Note: the PDK is modified. The flow below ran on ASAP7 with modified .lib files, in which the cells' delays, pin capacitances and power were randomly rescaled. The results are therefore not those of the original ASAP7. The other PDK files (.lef, .gds, wire RC) are unchanged.

File: src/rtl/ahb_sub_csr_mux_pkg.sv
// Shared AHB types, legality/strobe helpers and bridge state encoding for the
// AHB subordinate to multi-target CSR bridge.
package ahb_sub_csr_mux_pkg;

   localparam int DW  = 32;
   localparam int NB  = DW / 8;
   localparam int LNB = $clog2(NB);

   typedef logic [31:0]   haddr_t;
   typedef logic [DW-1:0] hdata_t;
   typedef logic [2:0]    hsize_t;

   typedef enum logic [1:0] {
      HTRANS_IDLE   = 2'b00,
      HTRANS_BUSY   = 2'b01,
      HTRANS_NONSEQ = 2'b10,
      HTRANS_SEQ    = 2'b11
   } htrans_e;

   typedef enum logic {
      HRESP_OKAY  = 1'b0,
      HRESP_ERROR = 1'b1
   } hresp_e;

   typedef enum logic [2:0] {IDLE, VALID, RESP, ERR1, ERR2} csr_mux_state_e;

   // Size must fit the bus and the address must be naturally aligned to it.
   function automatic logic ahb_size_ok(input hsize_t hsize, input haddr_t addr, input int nb);
      logic [31:0] bytes;
      bytes = 32'd1 << hsize;
      if (bytes > 32'(nb)) return 1'b0;
      return (addr & (bytes - 32'd1)) == 32'd0;
   endfunction

   function automatic logic [NB-1:0] ahb_wstrb(input hsize_t hsize, input haddr_t addr, input int nb);
      logic [31:0] ones;
      logic [31:0] off;
      ones = (32'd1 << (32'd1 << hsize)) - 32'd1;
      off  = addr & 32'(nb - 1);
      return NB'(ones << off);
   endfunction

endpackage

File: src/rtl/ahb_sub_csr_mux_timeout.sv
// Access timeout counter: clears while idle, counts enabled cycles and flags
// the last permitted cycle. TIMEOUT_CYC = 0 disables expiry entirely.
module ahb_sub_csr_mux_timeout #(
   parameter int TIMEOUT_CYC = 256
) (
   input  logic clk_i,
   input  logic rst_i,
   input  logic clr_i,
   input  logic en_i,
   output logic expire_o
);

   generate
      if (TIMEOUT_CYC == 0) begin : g_off
         logic unused_tmo;
         assign unused_tmo = ^{clk_i, rst_i, clr_i, en_i};
         assign expire_o   = 1'b0;
      end else begin : g_on
         localparam int CW = (TIMEOUT_CYC > 1) ? $clog2(TIMEOUT_CYC) : 1;
         logic [CW-1:0] cnt_q, cnt_d;

         always_comb begin
            cnt_d = cnt_q;
            if (clr_i)     cnt_d = '0;
            else if (en_i) cnt_d = cnt_q + 1'b1;
         end

         always_ff @(posedge clk_i) begin
            if (rst_i) cnt_q <= '0;
            else       cnt_q <= cnt_d;
         end

         assign expire_o = en_i && (cnt_q == CW'(TIMEOUT_CYC - 1));
      end
   endgenerate

endmodule

File: src/rtl/ahb_sub_csr_mux.sv
// AHB subordinate fanning out to NUM_TGT CSR targets selected by haddr bits
// above TGT_LSB, with narrow-write strobes, two-cycle ERROR and access timeout.
module ahb_sub_csr_mux
   import ahb_sub_csr_mux_pkg::*;
#(
   parameter int NUM_TGT      = 4,
   parameter int TGT_LSB      = 12,
   parameter int TIMEOUT_CYC  = 256,
   parameter int ALLOW_NARROW = 1
) (
   input  logic                        hclk_i,
   input  logic                        hreset_i,
   input  logic                        hsel_i,
   input  haddr_t                      haddr_i,
   input  htrans_e                     htrans_i,
   input  hsize_t                      hsize_i,
   input  logic                        hwrite_i,
   input  hdata_t                      hwdata_i,
   input  logic                        hready_i,
   output hdata_t                      hrdata_o,
   output hresp_e                      hresp_o,
   output logic                        hready_o,
   output logic [NUM_TGT-1:0]          sub_valid_o,
   input  logic [NUM_TGT-1:0]          sub_ready_i,
   output haddr_t                      sub_addr_o,
   output logic                        sub_write_o,
   output hdata_t                      sub_wdata_o,
   output logic [NB-1:0]               sub_wstrb_o,
   input  logic [NUM_TGT-1:0][DW-1:0]  sub_rdata_i
);

   localparam int     TW   = (NUM_TGT > 1) ? $clog2(NUM_TGT) : 1;
   localparam hsize_t FULL = hsize_t'(LNB);

   csr_mux_state_e    state_q, state_d;
   logic              hready_q, hready_d;
   hresp_e            hresp_q, hresp_d;
   logic [NUM_TGT-1:0] valid_q, valid_d;
   haddr_t            addr_q, addr_d;
   logic              write_q, write_d;
   logic [NB-1:0]     wstrb_q, wstrb_d;
   logic [TW-1:0]     idx_q, idx_d;
   hdata_t            rdata_q, rdata_d;

   haddr_t tgt_field;
   logic   accept, legal, sel_ready, expire, tmo_en, tmo_clr;

   // The whole field above TGT_LSB is decoded so aliases beyond NUM_TGT error out.
   assign tgt_field = haddr_i >> TGT_LSB;
   assign accept    = hsel_i && hready_i &&
                      (htrans_i == HTRANS_NONSEQ || htrans_i == HTRANS_SEQ);
   assign legal     = (tgt_field < 32'(NUM_TGT)) &&
                      ahb_size_ok(hsize_i, haddr_i, NB) &&
                      (hwrite_i || hsize_i == FULL) &&
                      ((ALLOW_NARROW != 0) || hsize_i == FULL);
   assign sel_ready = sub_ready_i[idx_q];
   assign tmo_en    = (state_q == VALID);
   assign tmo_clr   = (state_q != VALID);

   ahb_sub_csr_mux_timeout #(.TIMEOUT_CYC(TIMEOUT_CYC)) u_timeout (
      .clk_i    (hclk_i),
      .rst_i    (hreset_i),
      .clr_i    (tmo_clr),
      .en_i     (tmo_en),
      .expire_o (expire)
   );

   always_comb begin
      state_d = state_q;
      addr_d  = addr_q;
      write_d = write_q;
      wstrb_d = wstrb_q;
      idx_d   = idx_q;
      rdata_d = rdata_q;
      case (state_q)
         VALID: begin
            // Ready takes priority over a coincident timeout.
            if (sel_ready) begin
               state_d = RESP;
               if (!write_q) rdata_d = sub_rdata_i[idx_q];
            end else if (expire) begin
               state_d = ERR1;
            end
         end
         ERR1: state_d = ERR2;
         default: begin
            if (accept && legal) begin
               state_d = VALID;
               addr_d  = haddr_i;
               write_d = hwrite_i;
               wstrb_d = hwrite_i ? ahb_wstrb(hsize_i, haddr_i, NB) : '1;
               idx_d   = tgt_field[TW-1:0];
            end else if (accept) begin
               state_d = ERR1;
            end else begin
               state_d = IDLE;
            end
         end
      endcase

      hready_d = !(state_d == VALID || state_d == ERR1);
      hresp_d  = (state_d == ERR1 || state_d == ERR2) ? HRESP_ERROR : HRESP_OKAY;
      valid_d  = '0;
      if (state_d == VALID) valid_d[idx_d] = 1'b1;
   end

   always_ff @(posedge hclk_i) begin
      if (hreset_i) begin
         state_q  <= IDLE;
         hready_q <= 1'b1;
         hresp_q  <= HRESP_OKAY;
         valid_q  <= '0;
         addr_q   <= '1;
         write_q  <= 1'b0;
         wstrb_q  <= '1;
         idx_q    <= '0;
         rdata_q  <= '0;
      end else begin
         state_q  <= state_d;
         hready_q <= hready_d;
         hresp_q  <= hresp_d;
         valid_q  <= valid_d;
         addr_q   <= addr_d;
         write_q  <= write_d;
         wstrb_q  <= wstrb_d;
         idx_q    <= idx_d;
         rdata_q  <= rdata_d;
      end
   end

   assign hready_o    = hready_q;
   assign hresp_o     = hresp_q;
   assign hrdata_o    = rdata_q;
   assign sub_valid_o = valid_q;
   assign sub_addr_o  = addr_q;
   assign sub_write_o = write_q;
   assign sub_wstrb_o = wstrb_q;
   assign sub_wdata_o = hwdata_i;

endmodule

File: config.mk
export PLATFORM = asap7
export DESIGN_NAME = ahb_sub_csr_mux
export DESIGN_NICKNAME = d
export VERILOG_FILES = /design/src/rtl/ahb_sub_csr_mux_pkg.sv /design/src/rtl/ahb_sub_csr_mux_timeout.sv /design/src/rtl/ahb_sub_csr_mux.sv
export SDC_FILE = /design/constraint.sdc
export NUM_CORES = 1
export LEC_CHECK = 0
export BUFFER_PORTS_ARGS = -buffer_cell BUFx2_ASAP7_75t_R
export CORE_AREA = 1 1 18.2 14.2
export CORNER = TC
export DETAILED_ROUTE_END_ITERATION = 8
export DIE_AREA = 0 0 19.2 15.2
export REMOVE_ABC_BUFFERS = 1
export SLEW_MARGIN = 40
export SYNTH_ARGS = -nofsm -noshare
export SYNTH_HDL_FRONTEND = slang
export SYNTH_HIERARCHICAL = 1
export SYNTH_MINIMUM_KEEP_SIZE = 0
export SYNTH_SLANG_ARGS = --single-unit
export TC_NLDM_LIB_FILES = /design/modified/asap7sc7p5t_AO_RVT_TT_nldm_211120.lib /design/modified/asap7sc7p5t_INVBUF_RVT_TT_nldm_220122.lib /design/modified/asap7sc7p5t_OA_RVT_TT_nldm_211120.lib /design/modified/asap7sc7p5t_SIMPLE_RVT_TT_nldm_211120.lib /design/modified/asap7sc7p5t_SEQ_RVT_TT_nldm_220123.lib
export TNS_END_PERCENT = 20
File: constraint.sdc
# times in ps, capacitances in fF
create_clock -name hclk_i -period 280 [get_ports hclk_i]
set_input_delay 42 -clock hclk_i [delete_from_list [all_inputs] [get_ports hclk_i]]
set_output_delay 42 -clock hclk_i [all_outputs]
set_load 2 [all_outputs]
File: asap7_excerpts/config.mk
# Excerpt of asap7/config.mk
# The design's config.mk overrides what is set with ?=.
export DONT_USE_CELLS          = *x1p*_ASAP7* *xp*_ASAP7*
export DONT_USE_CELLS          += SDF* ICG*
export MIN_ROUTING_LAYER       ?= M2
export MIN_CLK_ROUTING_LAYER   ?= M4
export MAX_ROUTING_LAYER       ?= M7
File: asap7_excerpts/tech.lef
# Excerpt of asap7/lef/asap7_tech_1x_201209.lef
LAYER M2
  TYPE ROUTING ;
  DIRECTION HORIZONTAL ;
  WIDTH 0.018 ;
  PITCH 0.045 0.036 ;
END M2
LAYER M3
  TYPE ROUTING ;
  DIRECTION VERTICAL ;
  PITCH 0.036 ;
  WIDTH 0.018 ;
END M3
LAYER M4
  TYPE ROUTING ;
  DIRECTION HORIZONTAL ;
  PITCH 0.048 ;
  WIDTH 0.024 ;
END M4
LAYER M5
  TYPE ROUTING ;
  DIRECTION VERTICAL ;
  PITCH 0.048 ;
  WIDTH 0.024 ;
END M5
LAYER M6
  TYPE ROUTING ;
  DIRECTION HORIZONTAL ;
  PITCH 0.064 ;
  WIDTH 0.032 ;
END M6
LAYER M7
  TYPE ROUTING ;
  DIRECTION VERTICAL ;
  PITCH 0.064 ;
  WIDTH 0.032 ;
  TYPE ROUTING ;
  DIRECTION VERTICAL ;
END M7
# Excerpt of asap7/lef/asap7sc7p5t_28_R_1x_220121a.lef
SITE asap7sc7p5t
  CLASS CORE ;
  SIZE 0.054 BY 0.270 ;
END asap7sc7p5t
File: asap7_excerpts/setRC.tcl
# Excerpt of asap7/setRC.tcl
# Resistance in kohm and capacitance in fF, per um of wire. Final timing uses extracted values instead.
set_layer_rc -layer M2 -resistance 4.62311E-02 -capacitance 1.84542E-01
set_layer_rc -layer M3 -resistance 3.63251E-02 -capacitance 1.53955E-01
set_layer_rc -layer M4 -resistance 2.03083E-02 -capacitance 1.89434E-01
set_layer_rc -layer M5 -resistance 1.93005E-02 -capacitance 1.71593E-01
set_layer_rc -layer M6 -resistance 1.18619E-02 -capacitance 1.76146E-01
set_layer_rc -layer M7 -resistance 1.25311E-02 -capacitance 1.47030E-01
set_wire_rc -signal -resistance 3.23151E-02 -capacitance 1.73323E-01
set_wire_rc -clock -resistance 5.13971E-02 -capacitance 1.44549E-01
File: asap7_excerpts/modified/cells.lib
/* modified .lib: these are not the original PDK's values */
/* Excerpt of the modified library that the flow read. Cells: for some kinds of gate, the type with
   the most instances after synthesis of run 1. It also covers part of the worst setup path after
   synthesis of run 1. Delay tables are given for some arcs of that path, cut to the rows and
   columns near its slews and loads. Of an arc's conditions, only those that set its delay on the
   path are kept. The other tables are samples, cut to their first index points. All files have the
   units and conditions of the first. Everything else is left out. */
/* /design/modified/asap7sc7p5t_AO_RVT_TT_nldm_211120.lib (modified) */
library (asap7sc7p5t_AO_RVT_TT_nldm_211120) {
  delay_model : table_lookup;
  capacitive_load_unit (1,ff);
  leakage_power_unit : "1pW";
  time_unit : "1ps";
  voltage_unit : "1V";
  input_threshold_pct_fall : 50;
  input_threshold_pct_rise : 50;
  nom_voltage : 0.7;
  output_threshold_pct_fall : 50;
  output_threshold_pct_rise : 50;
  slew_lower_threshold_pct_fall : 10;
  slew_lower_threshold_pct_rise : 10;
  slew_upper_threshold_pct_fall : 90;
  slew_upper_threshold_pct_rise : 90;
  lu_table_template (delay_template_7x7_x1) {
    variable_1 : input_net_transition;
    variable_2 : total_output_net_capacitance;
  }
  power_lut_template (power_template_7x7_x1) {
    variable_1 : input_transition_time;
    variable_2 : total_output_net_capacitance;
  }
  cell (AO21x1_ASAP7_75t_R) {
    area : 0.08748;
    leakage_power () {
      value : 70.3731;
    }
    pin (Y) {
      direction : output;
      function : "(A1 * A2) + (B)";
      internal_power () {
        related_pin : "B";
        when : "(!A1 * !A2)";
        rise_power (power_template_7x7_x1) {
          index_1 ("5, 10");
          index_2 ("0.72, 1.44");
          values ( \
            "0.138469, 0.144023", \
            "0.132769, 0.13801" \
          );
        }
      }
    }
    pin (A1) {
      direction : input;
      capacitance : 0.617188;
      rise_capacitance : 0.617188;
      fall_capacitance : 0.607702;
    }
    pin (A2) {
      direction : input;
      capacitance : 0.632722;
      rise_capacitance : 0.632722;
      fall_capacitance : 0.632267;
    }
    pin (B) {
      direction : input;
      capacitance : 0.633518;
      rise_capacitance : 0.626606;
      fall_capacitance : 0.633518;
    }
  }
  cell (AO32x1_ASAP7_75t_R) {
    area : 0.11664;
    pin (Y) {
      direction : output;
      function : "(A1 * A2 * A3) + (B1 * B2)";
      timing () {
        related_pin : "A3";
        timing_sense : positive_unate;
        timing_type : combinational;
        when : "(A1 * A2 * B1 * !B2)";
        cell_fall (delay_template_7x7_x1) {
          index_1 ("5, 10, 20");
          index_2 ("0.72, 1.44, 2.88");
          values ( \
            "19.6994, 21.9769, 25.7244", \
            "20.6278, 22.8971, 26.6804", \
            "22.3873, 24.6623, 28.4585" \
          );
        }
      }
    }
    pin (A1) {
      direction : input;
      capacitance : 0.557663;
      rise_capacitance : 0.553347;
      fall_capacitance : 0.557663;
    }
    pin (A2) {
      direction : input;
      capacitance : 0.462728;
      rise_capacitance : 0.462728;
      fall_capacitance : 0.458632;
    }
    pin (A3) {
      direction : input;
      capacitance : 0.516513;
      rise_capacitance : 0.516513;
      fall_capacitance : 0.511767;
    }
    pin (B1) {
      direction : input;
      capacitance : 0.491787;
      rise_capacitance : 0.491787;
      fall_capacitance : 0.491771;
    }
    pin (B2) {
      direction : input;
      capacitance : 0.445258;
      rise_capacitance : 0.445258;
      fall_capacitance : 0.438976;
    }
  }
}
/* /design/modified/asap7sc7p5t_INVBUF_RVT_TT_nldm_220122.lib (modified) */
library (asap7sc7p5t_INVBUF_RVT_TT_nldm_211120) {
  lu_table_template (delay_template_7x7_x1) {
    variable_1 : input_net_transition;
    variable_2 : total_output_net_capacitance;
  }
  cell (BUFx12f_ASAP7_75t_R) {
    area : 0.26244;
    pin (Y) {
      direction : output;
      function : "A";
      timing () {
        related_pin : "A";
        timing_sense : positive_unate;
        timing_type : combinational;
        cell_fall (delay_template_7x7_x1) {
          index_1 ("5, 10, 20, 40");
          index_2 ("5.76, 11.52");
          values ( \
            "18.8536, 21.5918", \
            "21.0208, 23.7664", \
            "25.0821, 27.8176", \
            "32.003, 34.8289" \
          );
        }
      }
    }
    pin (A) {
      direction : input;
      capacitance : 2.06173;
      rise_capacitance : 2.06173;
      fall_capacitance : 2.06044;
    }
  }
  cell (BUFx2_ASAP7_75t_R) {
    area : 0.0729;
    leakage_power () {
      value : 77.7628;
    }
    pin (Y) {
      direction : output;
      function : "A";
    }
    pin (A) {
      direction : input;
      capacitance : 0.470166;
      rise_capacitance : 0.470166;
      fall_capacitance : 0.470122;
    }
  }
  cell (BUFx6f_ASAP7_75t_R) {
    area : 0.1458;
    pin (Y) {
      direction : output;
      function : "A";
      timing () {
        related_pin : "A";
        timing_sense : positive_unate;
        timing_type : combinational;
        cell_rise (delay_template_7x7_x1) {
          index_1 ("40, 80");
          index_2 ("2.88, 5.76");
          values ( \
            "28.6639, 31.5412", \
            "36.5485, 39.5608" \
          );
        }
      }
    }
    pin (A) {
      direction : input;
      capacitance : 1.05853;
      rise_capacitance : 1.05749;
      fall_capacitance : 1.05853;
    }
  }
  cell (INVx1_ASAP7_75t_R) {
    area : 0.04374;
    leakage_power () {
      value : 58.321;
    }
    pin (Y) {
      direction : output;
      function : "!A";
      timing () {
        related_pin : "A";
        timing_sense : negative_unate;
        timing_type : combinational;
        cell_rise (delay_template_7x7_x1) {
          index_1 ("5, 10, 20");
          index_2 ("0.72, 1.44");
          values ( \
            "4.42058, 6.2984", \
            "5.56759, 7.43418", \
            "7.41965, 9.7719" \
          );
        }
      }
    }
    pin (A) {
      direction : input;
      capacitance : 0.681921;
      rise_capacitance : 0.681921;
      fall_capacitance : 0.681612;
    }
  }
}
/* /design/modified/asap7sc7p5t_OA_RVT_TT_nldm_211120.lib (modified) */
library (asap7sc7p5t_OA_RVT_TT_nldm_211120) {
  lu_table_template (delay_template_7x7_x1) {
    variable_1 : input_net_transition;
    variable_2 : total_output_net_capacitance;
  }
  cell (OA211x2_ASAP7_75t_R) {
    area : 0.11664;
    pin (Y) {
      direction : output;
      function : "(A1 * B * C) + (A2 * B * C)";
      timing () {
        related_pin : "A2";
        timing_sense : positive_unate;
        timing_type : combinational;
        cell_fall (delay_template_7x7_x1) {
          index_1 ("5, 10");
          index_2 ("1.44, 2.88, 5.76");
          values ( \
            "22.406, 25.225, 29.7391", \
            "23.3498, 26.1604, 30.6654" \
          );
        }
      }
    }
    pin (A1) {
      direction : input;
      capacitance : 0.492973;
      rise_capacitance : 0.487954;
      fall_capacitance : 0.492973;
    }
    pin (A2) {
      direction : input;
      capacitance : 0.522077;
      rise_capacitance : 0.521818;
      fall_capacitance : 0.522077;
    }
    pin (B) {
      direction : input;
      capacitance : 0.39775;
      rise_capacitance : 0.39775;
      fall_capacitance : 0.391424;
    }
    pin (C) {
      direction : input;
      capacitance : 0.408499;
      rise_capacitance : 0.408499;
      fall_capacitance : 0.399815;
    }
  }
  cell (OA21x2_ASAP7_75t_R) {
    area : 0.10206;
    leakage_power () {
      value : 140.479;
    }
    pin (Y) {
      direction : output;
      function : "(A1 * B) + (A2 * B)";
    }
    pin (A1) {
      direction : input;
      capacitance : 0.560231;
      rise_capacitance : 0.552616;
      fall_capacitance : 0.560231;
    }
    pin (A2) {
      direction : input;
      capacitance : 0.59074;
      rise_capacitance : 0.589763;
      fall_capacitance : 0.59074;
    }
    pin (B) {
      direction : input;
      capacitance : 0.578381;
      rise_capacitance : 0.578381;
      fall_capacitance : 0.570762;
    }
  }
}
/* /design/modified/asap7sc7p5t_SIMPLE_RVT_TT_nldm_211120.lib (modified) */
library (asap7sc7p5t_SIMPLE_RVT_TT_nldm_211120) {
  lu_table_template (delay_template_7x7_x1) {
    variable_1 : input_net_transition;
    variable_2 : total_output_net_capacitance;
  }
  power_lut_template (power_template_7x7_x1) {
    variable_1 : input_transition_time;
    variable_2 : total_output_net_capacitance;
  }
  cell (AND2x2_ASAP7_75t_R) {
    area : 0.08748;
    leakage_power () {
      value : 91.3695;
    }
    pin (Y) {
      direction : output;
      function : "(A * B)";
      internal_power () {
        related_pin : "B";
        rise_power (power_template_7x7_x1) {
          index_1 ("5, 10");
          index_2 ("1.44, 2.88, 5.76");
          values ( \
            "0.166342, 0.173873, 0.181584", \
            "0.163129, 0.170577, 0.178465" \
          );
        }
      }
    }
    pin (A) {
      direction : input;
      capacitance : 0.420494;
      rise_capacitance : 0.420494;
      fall_capacitance : 0.40899;
    }
    pin (B) {
      direction : input;
      capacitance : 0.4579;
      rise_capacitance : 0.457642;
      fall_capacitance : 0.4579;
    }
  }
  cell (AND3x1_ASAP7_75t_R) {
    area : 0.08748;
    pin (Y) {
      direction : output;
      function : "(A * B * C)";
      timing () {
        related_pin : "C";
        timing_sense : positive_unate;
        timing_type : combinational;
        cell_rise (delay_template_7x7_x1) {
          index_1 ("5, 10, 20, 40");
          index_2 ("0.72, 1.44, 2.88");
          values ( \
            "15.8451, 18.3942, 22.7933", \
            "16.5134, 19.0582, 23.4517", \
            "17.7043, 20.2424, 24.6254", \
            "19.6776, 22.278, 26.7268" \
          );
        }
      }
    }
    pin (A) {
      direction : input;
      capacitance : 0.513087;
      rise_capacitance : 0.512519;
      fall_capacitance : 0.513087;
    }
    pin (B) {
      direction : input;
      capacitance : 0.481123;
      rise_capacitance : 0.481123;
      fall_capacitance : 0.470758;
    }
    pin (C) {
      direction : input;
      capacitance : 0.480492;
      rise_capacitance : 0.480492;
      fall_capacitance : 0.469171;
    }
  }
  cell (NAND2x1_ASAP7_75t_R) {
    area : 0.08748;
    leakage_power () {
      value : 100.359;
    }
    pin (Y) {
      direction : output;
      function : "(!A) + (!B)";
    }
    pin (A) {
      direction : input;
      capacitance : 1.0694;
      rise_capacitance : 1.0694;
      fall_capacitance : 1.03029;
    }
    pin (B) {
      direction : input;
      capacitance : 1.06956;
      rise_capacitance : 1.06795;
      fall_capacitance : 1.06956;
    }
  }
  cell (NAND3x2_ASAP7_75t_R) {
    area : 0.2916;
    pin (Y) {
      direction : output;
      function : "(!A) + (!B) + (!C)";
      timing () {
        related_pin : "A";
        timing_sense : negative_unate;
        timing_type : combinational;
        cell_rise (delay_template_7x7_x1) {
          index_1 ("10, 20");
          index_2 ("2.88, 5.76, 11.52, 23.04");
          values ( \
            "17.5792, 24.7598, 38.6346, 65.8198", \
            "21.7054, 28.9047, 42.9197, 70.1819" \
          );
        }
      }
    }
    pin (A) {
      direction : input;
      capacitance : 2.85535;
      rise_capacitance : 2.84649;
      fall_capacitance : 2.85535;
    }
    pin (B) {
      direction : input;
      capacitance : 2.79112;
      rise_capacitance : 2.79112;
      fall_capacitance : 2.68116;
    }
    pin (C) {
      direction : input;
      capacitance : 2.57544;
      rise_capacitance : 2.57544;
      fall_capacitance : 2.44914;
    }
  }
  cell (NOR2x1_ASAP7_75t_R) {
    area : 0.08748;
    leakage_power () {
      value : 62.3677;
    }
    pin (Y) {
      direction : output;
      function : "(!A * !B)";
      timing () {
        related_pin : "B";
        timing_sense : negative_unate;
        timing_type : combinational;
        cell_fall (delay_template_7x7_x1) {
          index_1 ("10, 20");
          index_2 ("0.72, 1.44, 2.88");
          values ( \
            "8.87967, 11.3109, 16.1159", \
            "11.4485, 14.5374, 19.4697" \
          );
        }
      }
    }
    pin (A) {
      direction : input;
      capacitance : 1.12152;
      rise_capacitance : 1.07939;
      fall_capacitance : 1.12152;
    }
    pin (B) {
      direction : input;
      capacitance : 1.13924;
      rise_capacitance : 1.13924;
      fall_capacitance : 1.13648;
    }
  }
  cell (OR2x2_ASAP7_75t_R) {
    area : 0.08748;
    leakage_power () {
      value : 162.201;
    }
    pin (Y) {
      direction : output;
      function : "(A) + (B)";
      timing () {
        related_pin : "A";
        timing_sense : positive_unate;
        timing_type : combinational;
        cell_rise (delay_template_7x7_x1) {
          index_1 ("5, 10, 20");
          index_2 ("1.44, 2.88");
          values ( \
            "12.3355, 14.5847", \
            "13.5117, 15.7716", \
            "15.7567, 17.9874" \
          );
        }
      }
    }
    pin (A) {
      direction : input;
      capacitance : 0.582725;
      rise_capacitance : 0.569777;
      fall_capacitance : 0.582725;
    }
    pin (B) {
      direction : input;
      capacitance : 0.598879;
      rise_capacitance : 0.598879;
      fall_capacitance : 0.597493;
    }
  }
  cell (XOR2x2_ASAP7_75t_R) {
    area : 0.16038;
    leakage_power () {
      value : 256.046;
    }
    pin (Y) {
      direction : output;
      function : "(A * !B) + (!A * B)";
      timing () {
        related_pin : "A";
        timing_sense : positive_unate;
        timing_type : combinational;
        when : "!B";
        cell_rise (delay_template_7x7_x1) {
          index_1 ("5, 10, 20");
          index_2 ("1.44, 2.88, 5.76");
          values ( \
            "13.8864, 16.2415, 20.2777", \
            "14.6136, 16.967, 21.0032", \
            "15.962, 18.3044, 22.3265" \
          );
        }
      }
    }
    pin (A) {
      direction : input;
      capacitance : 0.810337;
      rise_capacitance : 0.738449;
      fall_capacitance : 0.810337;
    }
    pin (B) {
      direction : input;
      capacitance : 0.855387;
      rise_capacitance : 0.855387;
      fall_capacitance : 0.848617;
    }
  }
}
/* /design/modified/asap7sc7p5t_SEQ_RVT_TT_nldm_220123.lib (modified) */
library (asap7sc7p5t_SEQ_RVT_TT_nldm_220123) {
  lu_table_template (delay_template_7x7) {
    variable_1 : input_net_transition;
    variable_2 : total_output_net_capacitance;
  }
  power_lut_template (passive_power_template_7x1) {
    variable_1 : input_transition_time;
  }
  cell (DFFHQNx1_ASAP7_75t_R) {
    area : 0.2916;
    leakage_power () {
      value : 117.166;
    }
    pin (QN) {
      direction : output;
      function : "IQN";
      timing () {
        related_pin : "CLK";
        timing_sense : non_unate;
        timing_type : rising_edge;
        cell_rise (delay_template_7x7) {
          index_1 ("5, 10");
          index_2 ("0.72, 1.44, 2.88");
          values ( \
            "36.1019, 39.854, 45.9651", \
            "37.4307, 41.1871, 47.2994" \
          );
        }
      }
    }
    pin (CLK) {
      direction : input;
      capacitance : 0.517462;
      rise_capacitance : 0.517169;
      fall_capacitance : 0.517462;
      internal_power () {
        when : "(!D * !QN)";
        fall_power (passive_power_template_7x1) {
          index_1 ("5, 10");
          values ( \
            "0.946831, 0.941168" \
          );
        }
      }
    }
    pin (D) {
      direction : input;
      capacitance : 0.609116;
      rise_capacitance : 0.609116;
      fall_capacitance : 0.60572;
    }
    ff (IQN,IQNN) {
      clocked_on : "CLK";
      next_state : "!D";
    }
  }
}
# results with the modified .lib
The excerpt's cells in the synthesized netlist of run 1
{ "synth_cells_by_type": {"columns": ["cell", "n", "area_um2"], "rows": [
  ["AO21x1", 120, 10.498],
  ["INVx1", 92, 4.024],
  ["DFFHQNx1", 88, 25.661],
  ["AND2x2", 74, 6.474],
  ["BUFx2", 68, 4.957],
  ["OR2x2", 46, 4.024],
  ["OA21x2", 43, 4.389],
  ["NAND2x1", 39, 3.412],
  ["OA211x2", 34, 3.966],
  ["AND3x1", 14, 1.225],
  ["BUFx6f", 3, 0.437],
  ["NOR2x1", 3, 0.262],
  ["XOR2x2", 2, 0.321],
  ["NAND3x2", 1, 0.292],
  ["BUFx12f", 1, 0.262],
  ["AO32x1", 1, 0.117],
  ["other types (13)", 55, 6.153],
  ["total", 684, 76.472]
]} }

Cell delays on the worst setup path before layout of run 1
OpenSTA, ideal clock, no wires.
{ "synth_launch": {"path_type": "input port to flip-flop", "port_arrival_ps": 42.0} }
{ "synth_arcs": {"columns": ["cell", "arc", "edge_in_out", "input_transition_ps", "output_load_fF", "cell_delay_ps", "out_arrival_ps"], "rows": [
  ["BUFx3", "A->Y", "rise->rise", 0.0, 4.33, 21.0, 63.0],
  ["NOR2x1", "B->Y", "rise->fall", 19.7, 0.51, 10.5, 73.5],
  ["AO32x1", "A3->Y", "fall->fall", 10.3, 0.52, 20.1, 93.6],
  ["OA211x2", "A2->Y", "fall->fall", 7.1, 2.06, 24.0, 117.6],
  ["BUFx12f", "A->Y", "fall->fall", 12.6, 8.52, 23.4, 141.0],
  ["NAND3x2", "A->Y", "fall->rise", 12.0, 6.36, 27.0, 168.0],
  ["BUFx6f", "A->Y", "rise->rise", 52.3, 5.14, 33.4, 201.4],
  ["AND3x1", "C->Y", "rise->rise", 15.4, 0.55, 16.6, 217.9],
  ["OA21x2", "A1->Y", "rise->rise", 8.2, 0.61, 14.1, 232.0]
]} }
{ "synth_capture": {"arrival_ps": 232.0, "t_required_ps": 269.7, "setup_slack_ps": 37.7} }

# results with the modified .lib
==> summary.md, run 1 <==
| Metric | Value |
|---|---|
| Status | finished clean |
| Flop pwr share | 0.571 |
| Clk buf depth | 2 |
| Dpl cells | 965 |
| M2 WL | between 700 and 800 um |
| CTS clk-pin slew, worst paths | 36 ps |
| Global route overflow | 0 |
| Synth Area per Inst | 0.112 um2 |
| Worst EP arrival | 322 ps |
| Fin crit share | 0.907 |
| PwrDens | about 11000 mW/mm2 |
| Layout Skew | 5.73 ps |
| Total Power | 1.09 mW |
| Critical setup path kind | register to register |
| HPWL Detailed | 1.59 mm |
| Leakage | 65.6 nW |
| WL per Instance | between 2 and 2.5 um |
| Adder-Cell Fraction of Synth Area | 0 |
| Pin count of the biggest net entering global routing | 64 |
| I/O Pins | 313 |
| Final hold viol count | 0 |
| Combinational Power Share | 0.128 |
| Total global-route track usage | 0.0845 |
| Util after Layout | 0.437 |
| Actual slew at the worst max-slew pin | 121 ps |
| Worst EP required | approximately 350 ps |
| Nets | approximately 1100 |
| Relative slew margins | 0.622 |
| Chip width | 19.2 um |
| Routed vias | 6261 |
| CP startpoint kind | register |
| Mapped Area | 76.5 um2 |
| Yosys warnings | 33 |
| CP endpoint kind | register |
| Critical R2R Launch | idx_q[0] |
| Setup TNS | 0 ps |
| Netlist cell types | 29 |
| Worst-Skew Late Latency | 78 ps |
| PostCTS Resize Cnt | 0 |
| I/O Buffers | roughly 250 |
| Core area | around 220 um2 |
| Max cap viols | 0 |
| Unrepaired setup endpoints after global routing | false |
| DRT iter0 DRCs | 97 |
| Net Sw Frac | 0.188 |
| Crit-path max FO | 19 |
| TritonCTS clock tree | done |
| Final WL | 2.02 mm |
| Cell row count | 48 |
| Worst hold slack | 6.40 ps |
| Post-route DRC | 0 |
| CTS Buf Count | 9 |
| Initial Util | 0.344 |
| Post-Synthesis Cells | 684 |
| Count of final setup violators | 0 |
| Vias in the first global route | around 6000 |
| Die Height | 15.2 um |
| Hold Crit Class | input port to register |
| Vias per cell | 6.27 |
| Reg2Reg Setup Slack | 26 ps |
| Worst R2R End | hrdata_o[2] |
| Worst Hold Path Cells | 4 |
| Diodes inserted | 0 |
| Hold Crit Endpoint | state_q[0] |
| Min Tclk post-route | roughly 250 ps |
| Routability cong. | between 0.5 and 0.6 |
| CTS H-tree lvls | 3 |
| Sink Count | about 90 |
| M3 routed WL | approximately 740 um |
| Simple-Gate Fraction of Synth Area | 0.250 |
| Max Slew Vio Count | 0 |
| Clk root buf | BUFx4 |
| WL M4 | 297 um |
| Post-Layout Cell Count | 999 |
| Power share of the clock group | 0.302 |
| Layout cell share with drive strength beyond 1 | 0.556 |
| HP Start | sub_ready_i[3] |
| Max Freq | 3940 MHz |
| Psw | 206 uW |
| VDD IR-drop max | 3240 uV |
| Register area share after synthesis | 0.336 |
| Initial DRT Pass Iterations | 4 |
| Combinational family with the most area after synthesis | compound AO/OA/AOI/OAI gates |
| Post-synthesis compound-gate area fraction | 0.271 |
| Pint | 885 uW |
| Number of routed nets with antenna violations | 0 |
| Syn-to-layout area delta | 27.1% |
| Xor-xnor portion of the synthesized cell area | 0.00648 |
| Die area | 292 um2 |
| First-pass GRT wire length | 3.12 mm |
| Worst r2r path cells | 7 |
| Flops & latches, synth | 88 |
==> routing by layer <==
metal / track usage / part of all wire / vias up
M1: - / - / 2627
M6: 0.0252 / 0.030 / 6
M4: 0.0608 / 0.15 / 183
M5: 0.0321 / 0.075 / 34
M3: 0.137 / 0.37 / 387
M2: 0.176 / 0.38 / 3024
M7: 0 / 0 / -
==> Yosys cell counts <==
master / n / area [um2]
AO21x1: 120 / 10.5
AND3x2: 2 / 0.204
BUFx2: 68 / 4.96
BUFx6f: 3 / 0.437
NOR3x1: 2 / 0.321
AO32x1: 1 / 0.117
OA21x2: 43 / 4.39
NAND3x2: 1 / 0.292
AOI211x1: 4 / 0.700
OR5x1: 3 / 0.350
NAND2x1: 39 / 3.41
AOI21x1: 2 / 0.233
OR4x1: 12 / 1.22
XOR2x2: 2 / 0.321
INVx1: 92 / 4.02
OR2x2: 46 / 4.02
OAI21x1: 7 / 0.816
BUFx12f: 1 / 0.262
AND4x1: 2 / 0.204
NAND3x1: 2 / 0.321
OA211x2: 34 / 3.97
DFFHQNx1: 88 / 25.7
AND3x1: 14 / 1.22
AND5x1: 1 / 0.117
BUFx3: 9 / 0.787
NOR2x1: 3 / 0.262
OR3x1: 8 / 0.700
XNOR2x1: 1 / 0.175
AND2x2: 74 / 6.47
==> power groups by stage <==
stage | clock network [mW] | logic (mW) | registers [mW]
finish | 0.329 | 0.139 | 0.622
global route | 0.348 | 0.146 | 0.622
CTS | 0.336 | 0.140 | 0.622
detailed placement | 0 | 0.136 | 0.650
global placement | 0 | 0.136 | 0.650
floorplan | 0 | 0.0782 | 0.650
==> cell type report <==
cell class | instances | area (um2)
fill | 1205 | 125
tap | 96 | 2.80
inverter | 92 | 4.02
timing repair buffer | 284 | 21.3
clock inverter | 4 | 0.846
multi-input combinational | 423 | 40.3
clock buffer | 12 | 2.23
sequential | 88 | 25.7
==> through the flow <==
stage | worst slack (ps) | cell area, um2
2_1_floorplan | -242 | 70.0
3_3_place_gp | 28.2 | 92.8
3_5_place_dp | 26.3 | 92.8
4_1_cts | 29.5 | 97.2
5_1_grt | 19.7 | 97.2
6_report | 26.0 | 97.2
==> cell families (layout without fill, tap and decap cells) <==
kind of cell,count (synthesis),count (layout)
and+or+nand+nor,209,209
AOI/OAI and AO/OA,211,211
xor gates and xnor gates,3,3
buffers and inverters,173,392
DFF,88,88
==> placed cells by master, fill, tap and decap left out <==
cell	instances
AND2x2	74
AND3x1	14
AND3x2	2
AND4x1	2
AND5x1	1
AO21x1	120
AO32x1	1
AOI211x1	4
AOI21x1	2
BUFx2	265
BUFx24	3
BUFx3	13
BUFx4	9
BUFx6f	6
CKINVDCx5p33	2
DFFHQNx1	88
INVx1	92
INVx4	1
INVx6	1
NAND2x1	39
NAND3x1	2
NAND3x2	1
NOR2x1	3
NOR3x1	2
OA211x2	34
OA21x2	43
OAI21x1	7
OR2x2	46
OR3x1	8
OR4x1	12
OR5x1	3
XNOR2x1	1
XOR2x2	2
==> worst max-delay path: stages, from the launching register on <==
cell and delay (ps):
DFFHQNx1 62, INVx1 28, BUFx6f 36, BUFx3 45
AO21x1 16, OR2x2 12, OA21x2 15, OA211x2 17
==> how the worst max path moves through the flow <==
stage | start | end | depth (start not counted)
2_1_floorplan | idx_q[0] | hrdata_o[0] | 6
3_3_place_gp | hsize_i[0] | sub_addr_o[11] | 8
3_5_place_dp | hsize_i[0] | sub_addr_o[4] | 8
4_1_cts | idx_q[0] | hrdata_o[14] | 7
5_1_grt | idx_q[0] | hrdata_o[14] | 7
6_report | idx_q[0] | hrdata_o[2] | 7
==> timing repair <==
action / CTS / global route
hold buffers: 17 / 1
setup buffers: 0 / 0
hold endpoints to repair: 21 / 1
==> registers in the layout, indices dropped and copies added, names as in the netlist <==
name / flops
hready_o: 1
sub_write_o: 1
state_q: 3
sub_addr_o: 32
hrdata_o: 32
u_timeout/g_on.cnt_q: 8
idx_q: 2
sub_valid_o: 4
sub_wstrb_o: 4
hresp_o: 1
Note: power is estimated with default switching activity, not from simulation.
==> inputs of run 2 (changes only) <==
--- a/config.mk
+++ b/config.mk
@@ -10,7 +10,6 @@
 export CORNER = TC
 export DETAILED_ROUTE_END_ITERATION = 8
 export DIE_AREA = 0 0 19.2 15.2
-export REMOVE_ABC_BUFFERS = 1
 export SLEW_MARGIN = 40
 export SYNTH_ARGS = -nofsm -noshare
 export SYNTH_HDL_FRONTEND = slang
# results with the modified .lib
==> summary.md, run 2 (same netlist as run 1, synthesis figures left out) <==
| Metric | Value |
|---|---|
| M2 WL | 745 um |
| Vias per cell | 6.24 |
| Vias in the first global route | 6036 |
| Hold Crit Class | input port to register |
| Cell row count | 48 |
| Fin crit share | 0.844 |
| CP endpoint kind | register |
| Die area | 292 um2 |
| CP startpoint | idx_q[0] |
| Status | finished clean |
| Min Tclk post-route | between 200 and 250 ps |
| Worst EP arrival | between 300 and 400 ps |
| Total global-route track usage | 0.0793 |
| M3 routed WL | 700 um |
| HPWL Detailed | 1.50 mm |
| Syn-to-layout area delta | 27.3% |
| Util after Layout | 0.438 |
| Critical R2R Launch | idx_q[0] |
| Initial Util | 0.344 |
| Global route overflow | 0 |
| Max Slew Vio Count | 0 |
| Die Height | 15.2 um |
| Layout Skew | 6.04 ps |
| Sink Count | 88 |
| Leakage | 65.6 nW |
| WL per Instance | 1.90 um |
| Area post-placement | 92.9 um2 |
| Layout cell share with drive strength beyond 1 | 0.555 |
| First-pass GRT wire length | 2.95 mm |
| Worst-Skew Late Latency | 79 ps |
| Setup ws final | 43.6 ps |
| Count of final setup violators | 0 |
| PwrDens | 11000 mW/mm2 |
| Max cap viols | 0 |
| Total Power | around 1.1 mW |
| Relative slew margins | 0.677 |
| I/O Buffers | 247 |
| Worst hold slack | 5.63 ps |
| Setup TNS | 0 ps |
| PostCTS Resize Cnt | 0 |
| CTS Buf Count | 9 |
| Initial DRT Pass Iterations | 4 |
| Diodes inserted | 0 |
| Pin count of the biggest net entering global routing | 54 |
| Post-Layout Cell Count | 997 |
| Clk buf depth | 2 |
| Routability cong. | 0.561 |
| Most common cell after layout, fill and taps aside | BUFx2 |
| Number of routed nets with antenna violations | 0 |
| Final hold viol count | 0 |
| Net Count, Synth | slightly below 900 |
| Place WS | 8.09 ps |
| WL M4 | between 200 and 250 um |
| Post-route DRC | 0 |
| Core area | between 200 and 250 um2 |
| CP startpoint kind | register |
| CTS clk-pin slew, worst paths | 37 ps |
| Chip width | roughly 19 um |
| Design Area, Final | 97.4 um2 |
| CTS H-tree lvls | 3 |
| Final WL | 1.89 mm |
| Routed vias | 6218 |
| Critical setup path kind | register to register |
| Most frequent cells in the layout | BUFx2 (264), AO21x1 (120), INVx1 (92) |
| HP Start | hreset_i |
| Crit-path max FO | 22 |
| Nets | about 1100 |
| DRT iter0 DRCs | 109 |
| VDD IR-drop max | 4480 uV |
| Actual slew at the worst max-slew pin | 103 ps |
| I/O Pins | about 310 |
| Worst EP required | 350 ps |
| Clk root buf | BUFx4 |
| Unrepaired setup endpoints after global routing | false |
| Dpl cells | 964 |
| Max Freq | 4230 MHz |
| TritonCTS clock tree | done |
[run 2: changes by cell type in the layout (fill, tap and decap cells not counted)]
cell,before,now
BUFx2,265,264
CKINVDCx6p67,0,3
CKINVDCx5p33,2,1
INVx6,1,0
BUFx3,13,10
BUFx6f,6,8
BUFx24,3,2
[run 2: path summary, 6_finish.rpt]
check | to | slack [ps] | depth (start not counted)
setup reg to reg | hrdata_o[10] | 44 | 7
hold / removal | idx_q[1] | 6 | 3
hold reg to reg | sub_addr_o[15] | 44 | 2
setup / recovery | hrdata_o[10] | 44 | 7
[run 2: worst max-delay path, cell delays in order (launching register included)]
cell and delay [ps]:
DFFHQNx1 55, INVx1 18, AOI211x1 12, AO21x1 18, OR3x1 35, BUFx6f 42
NAND2x1 20, OA211x2 20
[run 2: final cells by class]
type                    count  area [um2]
inverters                  92        4.02
multi-input cells         423        40.3
well taps                  96        2.80
clock buffers              11        1.79
fillers                  1243         125
clock inverters             5        1.46
repair buffers            282        21.3
flip-flops and latches     88        25.7
[run 2: metal layers]
layer  GRT usage  vias to the layer above  share of wire
M1             -                     2624              -
M2         0.174                     2987           0.39
M3         0.125                      397           0.37
M4        0.0483                      192           0.13
M5        0.0478                       18           0.10
M6       0.00261                        0         0.0016
M7             0                        -              0
[run 2: power breakdown]
part / switching (mW) / total (mW) / internal (mW)
sequential: 0.00348 / 0.622 / 0.619
combinational: 0.0486 / 0.140 / 0.0909
clock: 0.163 / 0.311 / 0.148
[run 2: repair_timing]
action                                 CTS  global route
endpoints found under the hold margin   23             0
setup buffers                            0             0
hold buffers                            17             0
